===== src/rtl/xgmii_tx_arbiter.sv =====
// Two-port AXI-stream to byte-wide XGMII TX sequencer: round-robin at frame boundaries,
// Start/preamble/SFD/Terminate framing, minimum IFG. Optional macro: XGMII_ARB_TUSER_ERR_EN.
module xgmii_tx_arbiter #(
    parameter int unsigned IFG_BYTES = 12
) (
    input  logic       clk,
    input  logic       rst_n,
    input  logic [7:0] s0_tdata,
    input  logic       s0_tvalid,
    output logic       s0_tready,
    input  logic       s0_tlast,
    input  logic       s0_tuser,
    input  logic [7:0] s1_tdata,
    input  logic       s1_tvalid,
    output logic       s1_tready,
    input  logic       s1_tlast,
    input  logic       s1_tuser,
    output logic [7:0] xgmii_txd,
    output logic       xgmii_txc,
    output logic       grant,
    output logic       busy,
    output logic       underrun
);

    localparam logic [7:0] XG_IDLE  = 8'h07;
    localparam logic [7:0] XG_START = 8'hFB;
    localparam logic [7:0] XG_PRE   = 8'h55;
    localparam logic [7:0] XG_SFD   = 8'hD5;
    localparam logic [7:0] XG_TERM  = 8'hFD;
    localparam logic [7:0] XG_ERR   = 8'hFE;
    localparam logic [7:0] IFG_LOAD = 8'(IFG_BYTES - 1);
    localparam logic [2:0] PRE_LAST = 3'd6;

    typedef enum logic [2:0] {
        ST_IDLE     = 3'd0,
        ST_PREAMBLE = 3'd1,
        ST_DATA     = 3'd2,
        ST_TERM     = 3'd3,
        ST_IFG      = 3'd4
    } state_t;

    state_t     state_q, state_d;
    logic [2:0] pre_cnt_q, pre_cnt_d;
    logic [7:0] ifg_cnt_q, ifg_cnt_d;
    logic       grant_q, grant_d;
    logic       last_q, last_d;
    logic [7:0] txd_q, txd_d;
    logic       txc_q, txc_d;
    logic       busy_q, busy_d;
    logic       underrun_q, underrun_d;

    logic [7:0] sel_tdata_s;
    logic       sel_tvalid_s;
    logic       sel_tlast_s;
    logic       pick_s;

`ifdef XGMII_ARB_TUSER_ERR_EN
    logic       sel_tuser_s;
    assign sel_tuser_s = grant_q ? s1_tuser : s0_tuser;
`else
    logic       unused_tuser_s;
    assign unused_tuser_s = s0_tuser ^ s1_tuser;
`endif

    // Beat fields of the port that owns the current frame
    always_comb begin
        if (grant_q) begin
            sel_tdata_s  = s1_tdata;
            sel_tvalid_s = s1_tvalid;
            sel_tlast_s  = s1_tlast;
        end else begin
            sel_tdata_s  = s0_tdata;
            sel_tvalid_s = s0_tvalid;
            sel_tlast_s  = s0_tlast;
        end
    end

    // Round-robin pick: on contention the port that did not go last wins
    always_comb begin
        pick_s = 1'b0;
        if (s0_tvalid && s1_tvalid) begin
            pick_s = ~last_q;
        end else if (s1_tvalid) begin
            pick_s = 1'b1;
        end else begin
            pick_s = 1'b0;
        end
    end

    // Next-state, counters and next output character
    always_comb begin
        state_d    = state_q;
        pre_cnt_d  = pre_cnt_q;
        ifg_cnt_d  = ifg_cnt_q;
        grant_d    = grant_q;
        last_d     = last_q;
        txd_d      = XG_IDLE;
        txc_d      = 1'b1;
        underrun_d = 1'b0;
        case (state_q)
            ST_IDLE: begin
                if (s0_tvalid || s1_tvalid) begin
                    grant_d   = pick_s;
                    last_d    = pick_s;
                    pre_cnt_d = 3'd0;
                    txd_d     = XG_START;
                    txc_d     = 1'b1;
                    state_d   = ST_PREAMBLE;
                end else begin
                    state_d   = ST_IDLE;
                end
            end
            ST_PREAMBLE: begin
                txc_d = 1'b0;
                if (pre_cnt_q == PRE_LAST) begin
                    txd_d     = XG_SFD;
                    pre_cnt_d = 3'd0;
                    state_d   = ST_DATA;
                end else begin
                    txd_d     = XG_PRE;
                    pre_cnt_d = pre_cnt_q + 3'd1;
                end
            end
            ST_DATA: begin
                if (sel_tvalid_s) begin
                    txd_d = sel_tdata_s;
                    txc_d = 1'b0;
`ifdef XGMII_ARB_TUSER_ERR_EN
                    if (sel_tuser_s) begin
                        txd_d = XG_ERR;
                        txc_d = 1'b1;
                    end else begin
                        txc_d = 1'b0;
                    end
`endif
                    if (sel_tlast_s) begin
                        state_d = ST_TERM;
                    end else begin
                        state_d = ST_DATA;
                    end
                end else begin
                    // Source starved mid-frame: poison the slot, keep the frame open
                    txd_d      = XG_ERR;
                    txc_d      = 1'b1;
                    underrun_d = 1'b1;
                end
            end
            ST_TERM: begin
                txd_d     = XG_TERM;
                txc_d     = 1'b1;
                ifg_cnt_d = IFG_LOAD;
                state_d   = ST_IFG;
            end
            ST_IFG: begin
                if (ifg_cnt_q == 8'd0) begin
                    state_d = ST_IDLE;
                end else begin
                    ifg_cnt_d = ifg_cnt_q - 8'd1;
                end
            end
            default: begin
                state_d = ST_IDLE;
            end
        endcase
    end

    assign busy_d = (state_d != ST_IDLE);

    // State, counters and registered XGMII outputs
    always_ff @(posedge clk or negedge rst_n) begin
        if (!rst_n) begin
            state_q    <= ST_IDLE;
            pre_cnt_q  <= 3'd0;
            ifg_cnt_q  <= 8'd0;
            grant_q    <= 1'b0;
            last_q     <= 1'b1;
            txd_q      <= XG_IDLE;
            txc_q      <= 1'b1;
            busy_q     <= 1'b0;
            underrun_q <= 1'b0;
        end else begin
            state_q    <= state_d;
            pre_cnt_q  <= pre_cnt_d;
            ifg_cnt_q  <= ifg_cnt_d;
            grant_q    <= grant_d;
            last_q     <= last_d;
            txd_q      <= txd_d;
            txc_q      <= txc_d;
            busy_q     <= busy_d;
            underrun_q <= underrun_d;
        end
    end

    assign s0_tready = (state_q == ST_DATA) && !grant_q;
    assign s1_tready = (state_q == ST_DATA) &&  grant_q;
    assign xgmii_txd = txd_q;
    assign xgmii_txc = txc_q;
    assign grant     = grant_q;
    assign busy      = busy_q;
    assign underrun  = underrun_q;

endmodule

===== config.mk =====
export PLATFORM = ihp-sg13g2
export DESIGN_NAME = xgmii_tx_arbiter
export DESIGN_NICKNAME = d
export VERILOG_FILES = /design/src/rtl/xgmii_tx_arbiter.sv
export SDC_FILE = /design/constraint.sdc
export NUM_CORES = 1
export LEC_CHECK = 0
export CAP_MARGIN = 30
export CORE_MARGIN = 25
export CORE_UTILIZATION = 50
export DETAILED_ROUTE_END_ITERATION = 10
export DONT_BUFFER_PORTS = 1
export PLACE_DENSITY = 0.67
export SLEW_MARGIN = 25
export SYNTH_ARGS = -nofsm -noshare
export SYNTH_HDL_FRONTEND = slang
export SYNTH_SLANG_ARGS = --single-unit
export TNS_END_PERCENT = 1

===== constraint.sdc =====
create_clock -name clk -period 2.48 [get_ports clk]
set_clock_uncertainty 0.15 [all_clocks]
set_input_delay 0.248 -clock clk [delete_from_list [all_inputs] [get_ports clk]]
set_output_delay 0.248 -clock clk [all_outputs]
set_load 0.03 [all_outputs]

Word level (Yosys, flattened, before mapping)

Cells that the tools add are included.

Register bits after elaboration: 27
Input bits: 24
Output and inout bits: 14
Logic and storage cells: 55

Add/subtract/negate cells: 2
Eq/ne operators: 7
Multiplexer cells: 23
Bitwise logic cells: 1
Reduce and logical (&&, ||, !) cells: 13

Operators with widths:

| kind                | count |
|---|---|
| $mux 8              | 5 |
| $pmux 8 s4          | 1 |
| $pmux 8 s2          | 1 |
| $mux 3              | 5 |
| $pmux 3 s5          | 1 |
| $logic_not 8->1     | 1 |
| $mux 1              | 8 |
| $sub 8x1->8 const B | 1 |
| $eq 3x2->1 const B  | 2 |
| $eq 3x3->1 const B  | 2 |
| $pmux 3 s2          | 1 |
| $reduce_and 2->1    | 3 |
| $ne 2x2->1 const B  | 2 |
| $reduce_bool 2->1   | 2 |
| $add 3x1->3 const B | 1 |
| $eq 3x1->1 const B  | 1 |
| $logic_and 1x1->1   | 3 |
| $logic_not 3->1     | 1 |
| $reduce_bool 3->1   | 1 |
| $pmux 1 s2          | 1 |
| $logic_not 1->1     | 1 |
| $logic_or 1x1->1    | 1 |
| $not 1->1           | 1 |

Longest topological paths before layout

Gate-level depths: netlist (run 1).

Depth in word-level cells: 5
Depth in mapped cells: 6
Mapped depth without buffers: 4

Least setup slack after synthesis (run 1)

OpenSTA, ideal clock, no wires.

Path type: register -> output
From: register state_q[1]
To: output port s0_tready
Data arrival time: 0.780 ns
Data required time: 2.082 ns
Setup slack: 1.302 ns
Cell stages (with the launch flop): 5
Buffers on the path: 1
Cells stage by stage: dfrbpq_1 buf_16 nor2b_2 nand2_1 nor2_1

Word-level cells in the longest chain between the ends: 2

RTL lines:

| element                | line | RTL |
|---|---|---|
| start, declared        | 42   | `state_t state_q, state_d;` |
| start signal, assigned | 182  | `state_q <= state_d;` |
| $eq 3x2->1             | 194  | `assign s0_tready = (state_q == ST_DATA) && !grant_q;` |
| $logic_and 1x1->1      | 194  |  |
| end, declared          | 10   | `output logic s0_tready,` |

Every way passes these cells.

Final worst setup path (run 1)

From: register state_q[0]
To: output port s0_tready

The elaborated chain is that of the path after synthesis.

==> results of run 1 <==
==> state kept, by name (all words and copies together) (netlist names) <==
| signal | flops |
|---|---|
| state_q | 3 |
| grant | 1 |
| pre_cnt_q | 3 |
| busy | 1 |
| xgmii_txd | 8 |
| underrun | 1 |
| ifg_cnt_q | 8 |
| xgmii_txc | 1 |
| last_q | 1 |
==> cell usage in the layout (no fill, tap or decap) <==
master,n
sg13g2_nand3b_1,1
sg13g2_or4_1,1
sg13g2_nand2_1,17
sg13g2_a22oi_1,6
sg13g2_inv_1,16
sg13g2_nand4_1,1
sg13g2_nor2_1,11
sg13g2_dfrbpq_1,27
sg13g2_nand2b_1,9
sg13g2_o21ai_1,15
sg13g2_a221oi_1,1
sg13g2_or3_1,1
sg13g2_and2_1,5
sg13g2_nand3_1,8
sg13g2_nor2b_1,1
sg13g2_buf_4,5
sg13g2_nor4_1,2
sg13g2_a21oi_1,15
sg13g2_nor2_2,1
sg13g2_buf_1,6
sg13g2_dlygate4sd3_1,2
sg13g2_nor2b_2,1
sg13g2_nor3_1,3
sg13g2_or2_1,6
sg13g2_and3_1,1
sg13g2_nand2_2,1
sg13g2_mux2_1,3
sg13g2_a21o_1,6
sg13g2_nor3_2,2
==> metal layers <==
metal   part of all wire [%]  global-route usage (%)
Metal4                   1.3                       0
Metal5                     0                       0
Metal2                    51                    10.1
Metal3                    48                    6.96
==> worst max-delay path, cell delays in order, from the launching register on <==
cell and delay, ns:
sg13g2_dfrbpq_1 0.25, sg13g2_buf_1 0.16, sg13g2_inv_1 0.09, sg13g2_nand2_1 0.14, sg13g2_nor2_1 0.28
==> report_power, final <==
part	switching (mW)	total, mW	internal, mW
logic	0.254	0.409	0.155
clock network	0.0869	0.163	0.0758
registers	0.116	0.916	0.800
==> worst min path at each step <==
stage | endpoint | slack [ns]
after floorplan | last_q | 0.11
after global placement | last_q | 0.12
after detailed placement | last_q | 0.13
after CTS | ifg_cnt_q[5] | 0.007
after global routing | ifg_cnt_q[2] | 0.0009
final | xgmii_txc | 0.005
==> cell families (layout without fill, tap and decap cells) <==
family | count (synthesis) | in the layout
mux | 3 | 3
buf+inv | 21 | 29
compound gates | 43 | 43
simple gates | 72 | 72
flops | 27 | 27
==> what timing repair did <==
| action | in CTS | in global routing |
|---|---|---|
| gates resized for setup | 0 | 0 |
| hold buffers | 0 | 2 |
| hold endpoints to repair | 0 | 5 |
==> final cells by class <==
cell class | instances | area (um2) | share of cell area (%)
clock buffers | 5 | 72.6 | 2.70
clock inverters | 1 | 5.44 | 0.203
inverters | 15 | 81.6 | 3.04
multi-input cells | 118 | 1130 | 42.0
flip-flops and latches | 27 | 1320 | 49.2
repair buffers | 8 | 76.2 | 2.84
==> per-stage QoR <==
stage	instance area (um2)	power [mW]	hold WS, ns
floorplan	2650	1.26	0.110
global placement	2580	1.31	0.122
detailed placement	2580	1.33	0.128
CTS	2650	1.50	0.00686
global route	2690	1.57	0.000884
finish	2690	1.49	0.00483
==> impl_results.rst, run 1 <==
.. list-table::
   :header-rows: 1

   * - Metric
     - Value
   * - Outcome
     - finished clean
   * - Buffers inserted during post-CTS setup optimization
     - 0
   * - Post-Place Worst Slack
     - 1.17 ns
   * - Wire length reported by the detailed router
     - 4660 um
   * - Number of primary I/O pins
     - 38
   * - Complex-gate fraction of the synthesized area
     - 16.2%
   * - Worst endpoint required time
     - 2.08 ns
   * - Final routed wire length divided by cell count
     - 26.8 um
   * - Routed wire length on Metal3
     - 2230 um
   * - Core ar.
     - 0.00490 mm2
   * - Xor and xnor fraction of the mapped netlist area
     - 0%
   * - Unrepaired setup endpoints after global routing
     - no
   * - IO buf count
     - 0
   * - Max FO, Critical Path
     - 8
   * - Pins over their fanout limit
     - 0
   * - Number of filler cells placed in the layout
     - 287
   * - Data arrival time at the worst-slack endpoint
     - 1.12 ns
   * - Net count after synthesis
     - 190
   * - Layout Nets
     - 199
   * - Setup crit end kind
     - output pin
   * - Leading cell type by number of instances after synthesis
     - sg13g2_dfrbpq_1
   * - CTS buffer count
     - 5
   * - Post-detailed-route DRC marker count
     - 0
   * - Flops & latches, synth
     - 27
   * - Power per cell area
     - 554 mW/mm2
   * - Post-route minimum period
     - 1.52 ns
   * - CP startpoint
     - state_q[0]
   * - Final cell utilization of the core
     - 54.9%
   * - Hold Crit Class
     - input pin to async pin
   * - Via count
     - 1140
   * - Number of setup violations in the final report
     - 0
   * - Leakage power summed over all cells
     - 147 nW
   * - Multiplexer share of the synthesized area
     - 2.06%
   * - Element type at the critical path start
     - register
   * - Final total negative setup slack
     - 0 ns
   * - Wire length on Metal2
     - 2370 um
   * - Via count of the first global-routing pass
     - 1092
   * - Worst-case setup margin in the final layout
     - 0.963 ns
   * - Leading cell types by total area after synthesis
     - sg13g2_dfrbpq_1, sg13g2_a21oi_1, sg13g2_o21ai_1
   * - Worst setup endpoint
     - s0_tready
   * - First drt pass iteration count
     - 4
   * - Overall track demand over capacity in global routing
     - 4.19%
   * - Syn_area_per_cell
     - 15.9 um2
   * - Wire length of the first global-routing pass
     - 7180 um
   * - Average vias per placed instance
     - 6.55
   * - Total number of tap cells
     - 0
   * - Worst-path clk slew
     - 0.05 ns
   * - Maximum number of pins on one net before global-route repair
     - 28
   * - Proportion of layout cells with a drive suffix above 1
     - 5.75%
   * - Rel. slew slack
     - 87.3%
   * - Clock root buffer
     - sg13g2_buf_4
   * - Reg2Reg Capture Point
     - pre_cnt_q[1]
   * - Share of the clock period used by the worst path after layout
     - 61.2%
   * - Worst IR Drop VDD
     - 2.21 mV
   * - Cell area after synthesis
     - 0.00265 mm2
   * - Die extent in y
     - 123 um
   * - Initial antenna violation count
     - 0
   * - # clock sinks
     - 27
   * - Final-report max-slew violation count
     - 0
   * - Number of placement rows
     - 18
   * - Part of the Yosys area used for sequential elements
     - 50.0%
   * - Simple logic cell fraction of the synthesized area
     - 24.4%
   * - Number of DRC violations after detailed-routing iteration 0
     - 48
   * - R2r setup slk
     - 1.15 ns
   * - Number of diodes
     - 0
   * - Gp weighted congestion
     - 0.543
   * - Post-detail-place hpwl
     - 3600 um
   * - Hold Violations, Final
     - 0
   * - Most common flop cell mapped by yosys
     - sg13g2_dfrbpq_1
   * - Reg2reg start
     - state_q[0]
   * - Die outline area
     - 0.0151 mm2
   * - Number of cell instances on the worst register-to-register path
     - 5
   * - Maximum frequency from static timing analysis
     - 0.659 GHz
   * - Top-area cell type share of the netlist area
     - 50.0%
   * - Class of the most critical setup path
     - register to output pin
   * - GRT Residual Overflow
     - 0
   * - Most area-hungry cell type in the Yosys netlist
     - sg13g2_dfrbpq_1
   * - Detail Route Antenna Nets
     - 0
   * - Clock insertion delay at the later pin of the skew report
     - 0.19 ns
   * - Leading cell types by count after synthesis
     - sg13g2_dfrbpq_1, sg13g2_nand2_1, sg13g2_a21oi_1, sg13g2_inv_1, sg13g2_o21ai_1
   * - Metal4 wirelength from detailed routing
     - 62 um
   * - Dominant combinational cell family by area after synthesis
     - simple AND/OR/NAND/NOR gates
   * - Worst-case clock buffer depth
     - 2
   * - Clock tree from TritonCTS
     - done
   * - Initial Util
     - 54.0%
   * - Transition at the pin with the smallest max-transition slack
     - 0.320 ns
   * - Final standard cell count with taps included and fillers excluded
     - 174
   * - Total instance count after detailed placement
     - 166
   * - Level count of the clock H-tree
     - 2
   * - Count of maximum capacitance violations
     - 0
   * - Warning count from the yosys run
     - 1
   * - Library cells used by synthesis
     - 30
   * - Synthesis-to-layout area growth
     - 1.58%
   * - Overall die width
     - 123 um
   * - Number of cells produced by synthesis
     - 166
Note: power is estimated with default switching activity, not from simulation.
==> run 2: changes to the inputs <==
Clock period 2.48 ns to 1.45 ns, I/O delays scaled along.
==> run 2 against run 1 <==
Sequential cell count unchanged. Sequential share of layout area down 2.7 points. Highest routed layer unchanged. Critical endpoint is now last_q. Critical path type is now register to register. Global-route usage up 0.27 points. Non-clock buffer count up 13. Clock-buffer cell count unchanged. Final cell count up 7.5%. Combinational power up 86%. Worst hold slack better by 0.00077 ns. Routed wire length up 8.6%.
==> impl_results.rst, run 2 (synthesis results as in run 1) <==
.. list-table::
   :header-rows: 1

   * - Metric
     - Value
   * - Outcome
     - finished clean
   * - Core ar.
     - 0.00490 mm2 (unchanged)
   * - Worst-case clock buffer depth
     - 2 (unchanged)
   * - Clock tree from TritonCTS
     - done
   * - Overall die width
     - 123 um (unchanged)
   * - Number of filler cells placed in the layout
     - 260 (-9.4%)
   * - GRT Residual Overflow
     - 0 (unchanged)
   * - Overall track demand over capacity in global routing
     - 4.46% (+0.27 points)
   * - Leading cell type in the layout, fill and taps excluded
     - sg13g2_dfrbpq_1
   * - Metal4 wirelength from detailed routing
     - 87 um (+40%)
   * - Worst endpoint required time
     - 1.39 ns (-0.69 ns)
   * - Via count
     - 1202 (+5.4%)
   * - Sequential share of power
     - 59.9% (-1.7 points)
   * - Leakage power summed over all cells
     - 143 nW (-2.8%)
   * - # clock sinks
     - 27 (unchanged)
   * - Wire length of the first global-routing pass
     - 7660 um (+6.7%)
   * - Data arrival time at the worst-slack endpoint
     - 1.31 ns (+0.19 ns)
   * - Level count of the clock H-tree
     - 2 (unchanged)
   * - Logic gate share of total power
     - 29.1% (+1.6 points)
   * - Worst hold endpoint
     - xgmii_txd[7]
   * - Relative contribution of the clock network to total power
     - 11.0% (about the same)
   * - Metal2 track demand over resource
     - 11.5% (+1.3 points)
   * - Initial Util
     - 54.0% (unchanged)
   * - Routed wire length on Metal3
     - 2340 um (+5.1%)
   * - Final total negative setup slack
     - 0 ns (unchanged)
   * - Cell-internal power
     - 1.80 mW (+75%)
   * - Post-detailed-route DRC marker count
     - 0 (unchanged)
   * - R2r setup slk
     - 0.08 ns (-1.07 ns)
   * - Transition at the pin with the smallest max-transition slack
     - 0.340 ns (+0.0207 ns)
   * - Wire length reported by the detailed router
     - 5060 um (+8.6%)
   * - Setup crit end kind
     - register
   * - Metal4 track demand over resource in global routing
     - 0% (unchanged)
   * - Max FO, Critical Path
     - 6 (-2)
   * - Final routed wire length divided by cell count
     - 27.1 um (+1.1%)
   * - Number of primary I/O pins
     - 38 (unchanged)
   * - Worst-path clk slew
     - 0.05 ns (about the same)
   * - Post-route minimum period
     - 1.37 ns
   * - Reg2Reg Capture Point
     - last_q
   * - Combined area of the multi-input logic cells
     - 0.00114 mm2 (+0.64%)
   * - Wire length on Metal2
     - 2630 um (+11%)
   * - Buffers inserted during post-CTS setup optimization
     - 0 (unchanged)
   * - Number of setup violations in the final report
     - 0 (unchanged)
   * - Die outline area
     - 0.0151 mm2 (unchanged)
   * - Average vias per placed instance
     - 6.43 (-1.9%)
   * - Number of cell instances on the worst register-to-register path
     - 5 (unchanged)
   * - Gp weighted congestion
     - 0.526 (-3.2%)
   * - Layout Nets
     - 212 (+6.5%)
   * - Element type at the critical path start
     - register
   * - Number of diodes
     - 0 (unchanged)
   * - Maximum number of pins on one net before global-route repair
     - 28 (unchanged)
   * - Hold Violations, Final
     - 0 (unchanged)
   * - Class of the most critical setup path
     - register to register
   * - Final-report max-slew violation count
     - 0 (unchanged)
   * - Hold Crit Class
     - input pin to register
   * - Layer carrying the most global-route usage
     - Metal2
   * - Power per cell area
     - 921 mW/mm2 (+66%)
   * - Detail Route Antenna Nets
     - 0 (unchanged)
   * - CTS buffer count
     - 5 (unchanged)
   * - Proportion of layout cells with a drive suffix above 1
     - 6.95% (+1.2 points)
   * - Metal3 track demand over resource
     - 6.86% (-0.092 points)
   * - IO buf count
     - 0 (unchanged)
   * - Share of the clock period used by the worst path after layout
     - 94.6%
   * - Total net switching power
     - 0.820 mW (+80%)
   * - Reg2reg start
     - state_q[2]
   * - Switching share of total power
     - 31.3% (+0.62 points)
   * - Worst hold path startpoint
     - s1_tdata[7]
   * - Leading cell types in the layout, fill and taps excluded
     - sg13g2_dfrbpq_1, sg13g2_inv_1, sg13g2_nand2_1
   * - Clock insertion delay at the later pin of the skew report
     - 0.20 ns (about the same)
   * - Via count of the first global-routing pass
     - 1135 (+3.9%)
   * - Unrepaired setup endpoints after global routing
     - no
   * - Pins over their fanout limit
     - 0 (unchanged)
   * - Clock root buffer
     - sg13g2_buf_4
   * - Number of placement rows
     - 18 (unchanged)
   * - Worst IR Drop VDD
     - 5.26 mV (+140%)
   * - Register area
     - 0.00132 mm2 (unchanged)
   * - Post-detail-place hpwl
     - 3690 um (+2.3%)
   * - Rel. slew slack
     - 86.4% (-0.82 points)
   * - WHS Path Cells
     - 3
   * - Number of DRC violations after detailed-routing iteration 0
     - 98 (+100%)
   * - Initial antenna violation count
     - 0 (unchanged)
   * - Synthesis-to-layout area growth
     - 7.54%
   * - Maximum frequency from static timing analysis
     - 0.729 GHz
   * - First drt pass iteration count
     - 4 (unchanged)
   * - Die extent in y
     - 123 um (unchanged)
   * - Count of maximum capacitance violations
     - 0 (unchanged)
   * - Total number of tap cells
     - 0 (unchanged)
   * - Worst slack on hold paths
     - 0.00560 ns (+0.000773 ns)
[run 2: cell count changes in the layout (fill, tap and decap cells not counted), sizes merged]
cell         change
buf              +7
dlygate4sd3      +6
[run 2: cell type report]
type	instances	area share, %
Inverter	15	2.87
Multi-Input combinational cell	118	39.9
Clock inverter	1	0.191
Timing Repair Buffer	21	7.97
Clock buffer	5	2.55
Sequential cell	27	46.5
[run 2: power groups by stage]
stage | Sequential, mW | Clock [mW] | Combinational (mW)
2_1_floorplan | 1.55 | 0 | 0.607
3_3_place_gp | 1.57 | 0 | 0.676
3_5_place_dp | 1.58 | 0 | 0.706
4_1_cts | 1.57 | 0.294 | 0.752
5_1_grt | 1.59 | 0.318 | 0.857
6_report | 1.57 | 0.288 | 0.762
[run 2: stage by stage]
stage	instance area (um2)	power (mW)	instances	setup slack [ns]	util (%)
after floorplan	2650	2.16	166	0.369	-
after global placement	2590	2.25	168	0.275	52.9
after detailed placement	2590	2.29	168	0.269	52.9
after CTS	2800	2.61	182	0.0268	57.1
after global routing	2840	2.76	187	0.0126	58.1
final	2840	2.62	187	0.0785	58.1
[run 2: critical path, stage by stage, from the launching register on]
cell                  delay [ns]
sg13g2_dfrbpq_1             0.23
sg13g2_buf_1                0.12
sg13g2_nor3_2               0.16
sg13g2_and2_1               0.15
sg13g2_a21oi_1              0.06
sg13g2_dlygate4sd3_1        0.38
[run 2: what timing repair did]
item / in CTS / in global routing
endpoints found under the hold margin: 32 / 0
hold buffers: 8 / 0
setup endpoints to repair: 0 / 3
resized for setup: 0 / 3
[run 2: how the worst max path moves through the flow]
stage / from / depth (start not counted) / to
2_1_floorplan: grant / 5 / xgmii_txd[1]
3_3_place_gp: state_q[2] / 5 / busy
3_5_place_dp: ifg_cnt_q[1] / 4 / ifg_cnt_q[6]
4_1_cts: grant / 4 / xgmii_txd[0]
5_1_grt: state_q[2] / 5 / last_q
6_report: state_q[2] / 5 / last_q
[run 2: routing by layer]
metal	vias to the layer above	share of wire [%]
Metal5	-	0
Metal4	0	1.7
Metal3	20	46
Metal2	552	52
Metal1	630	-
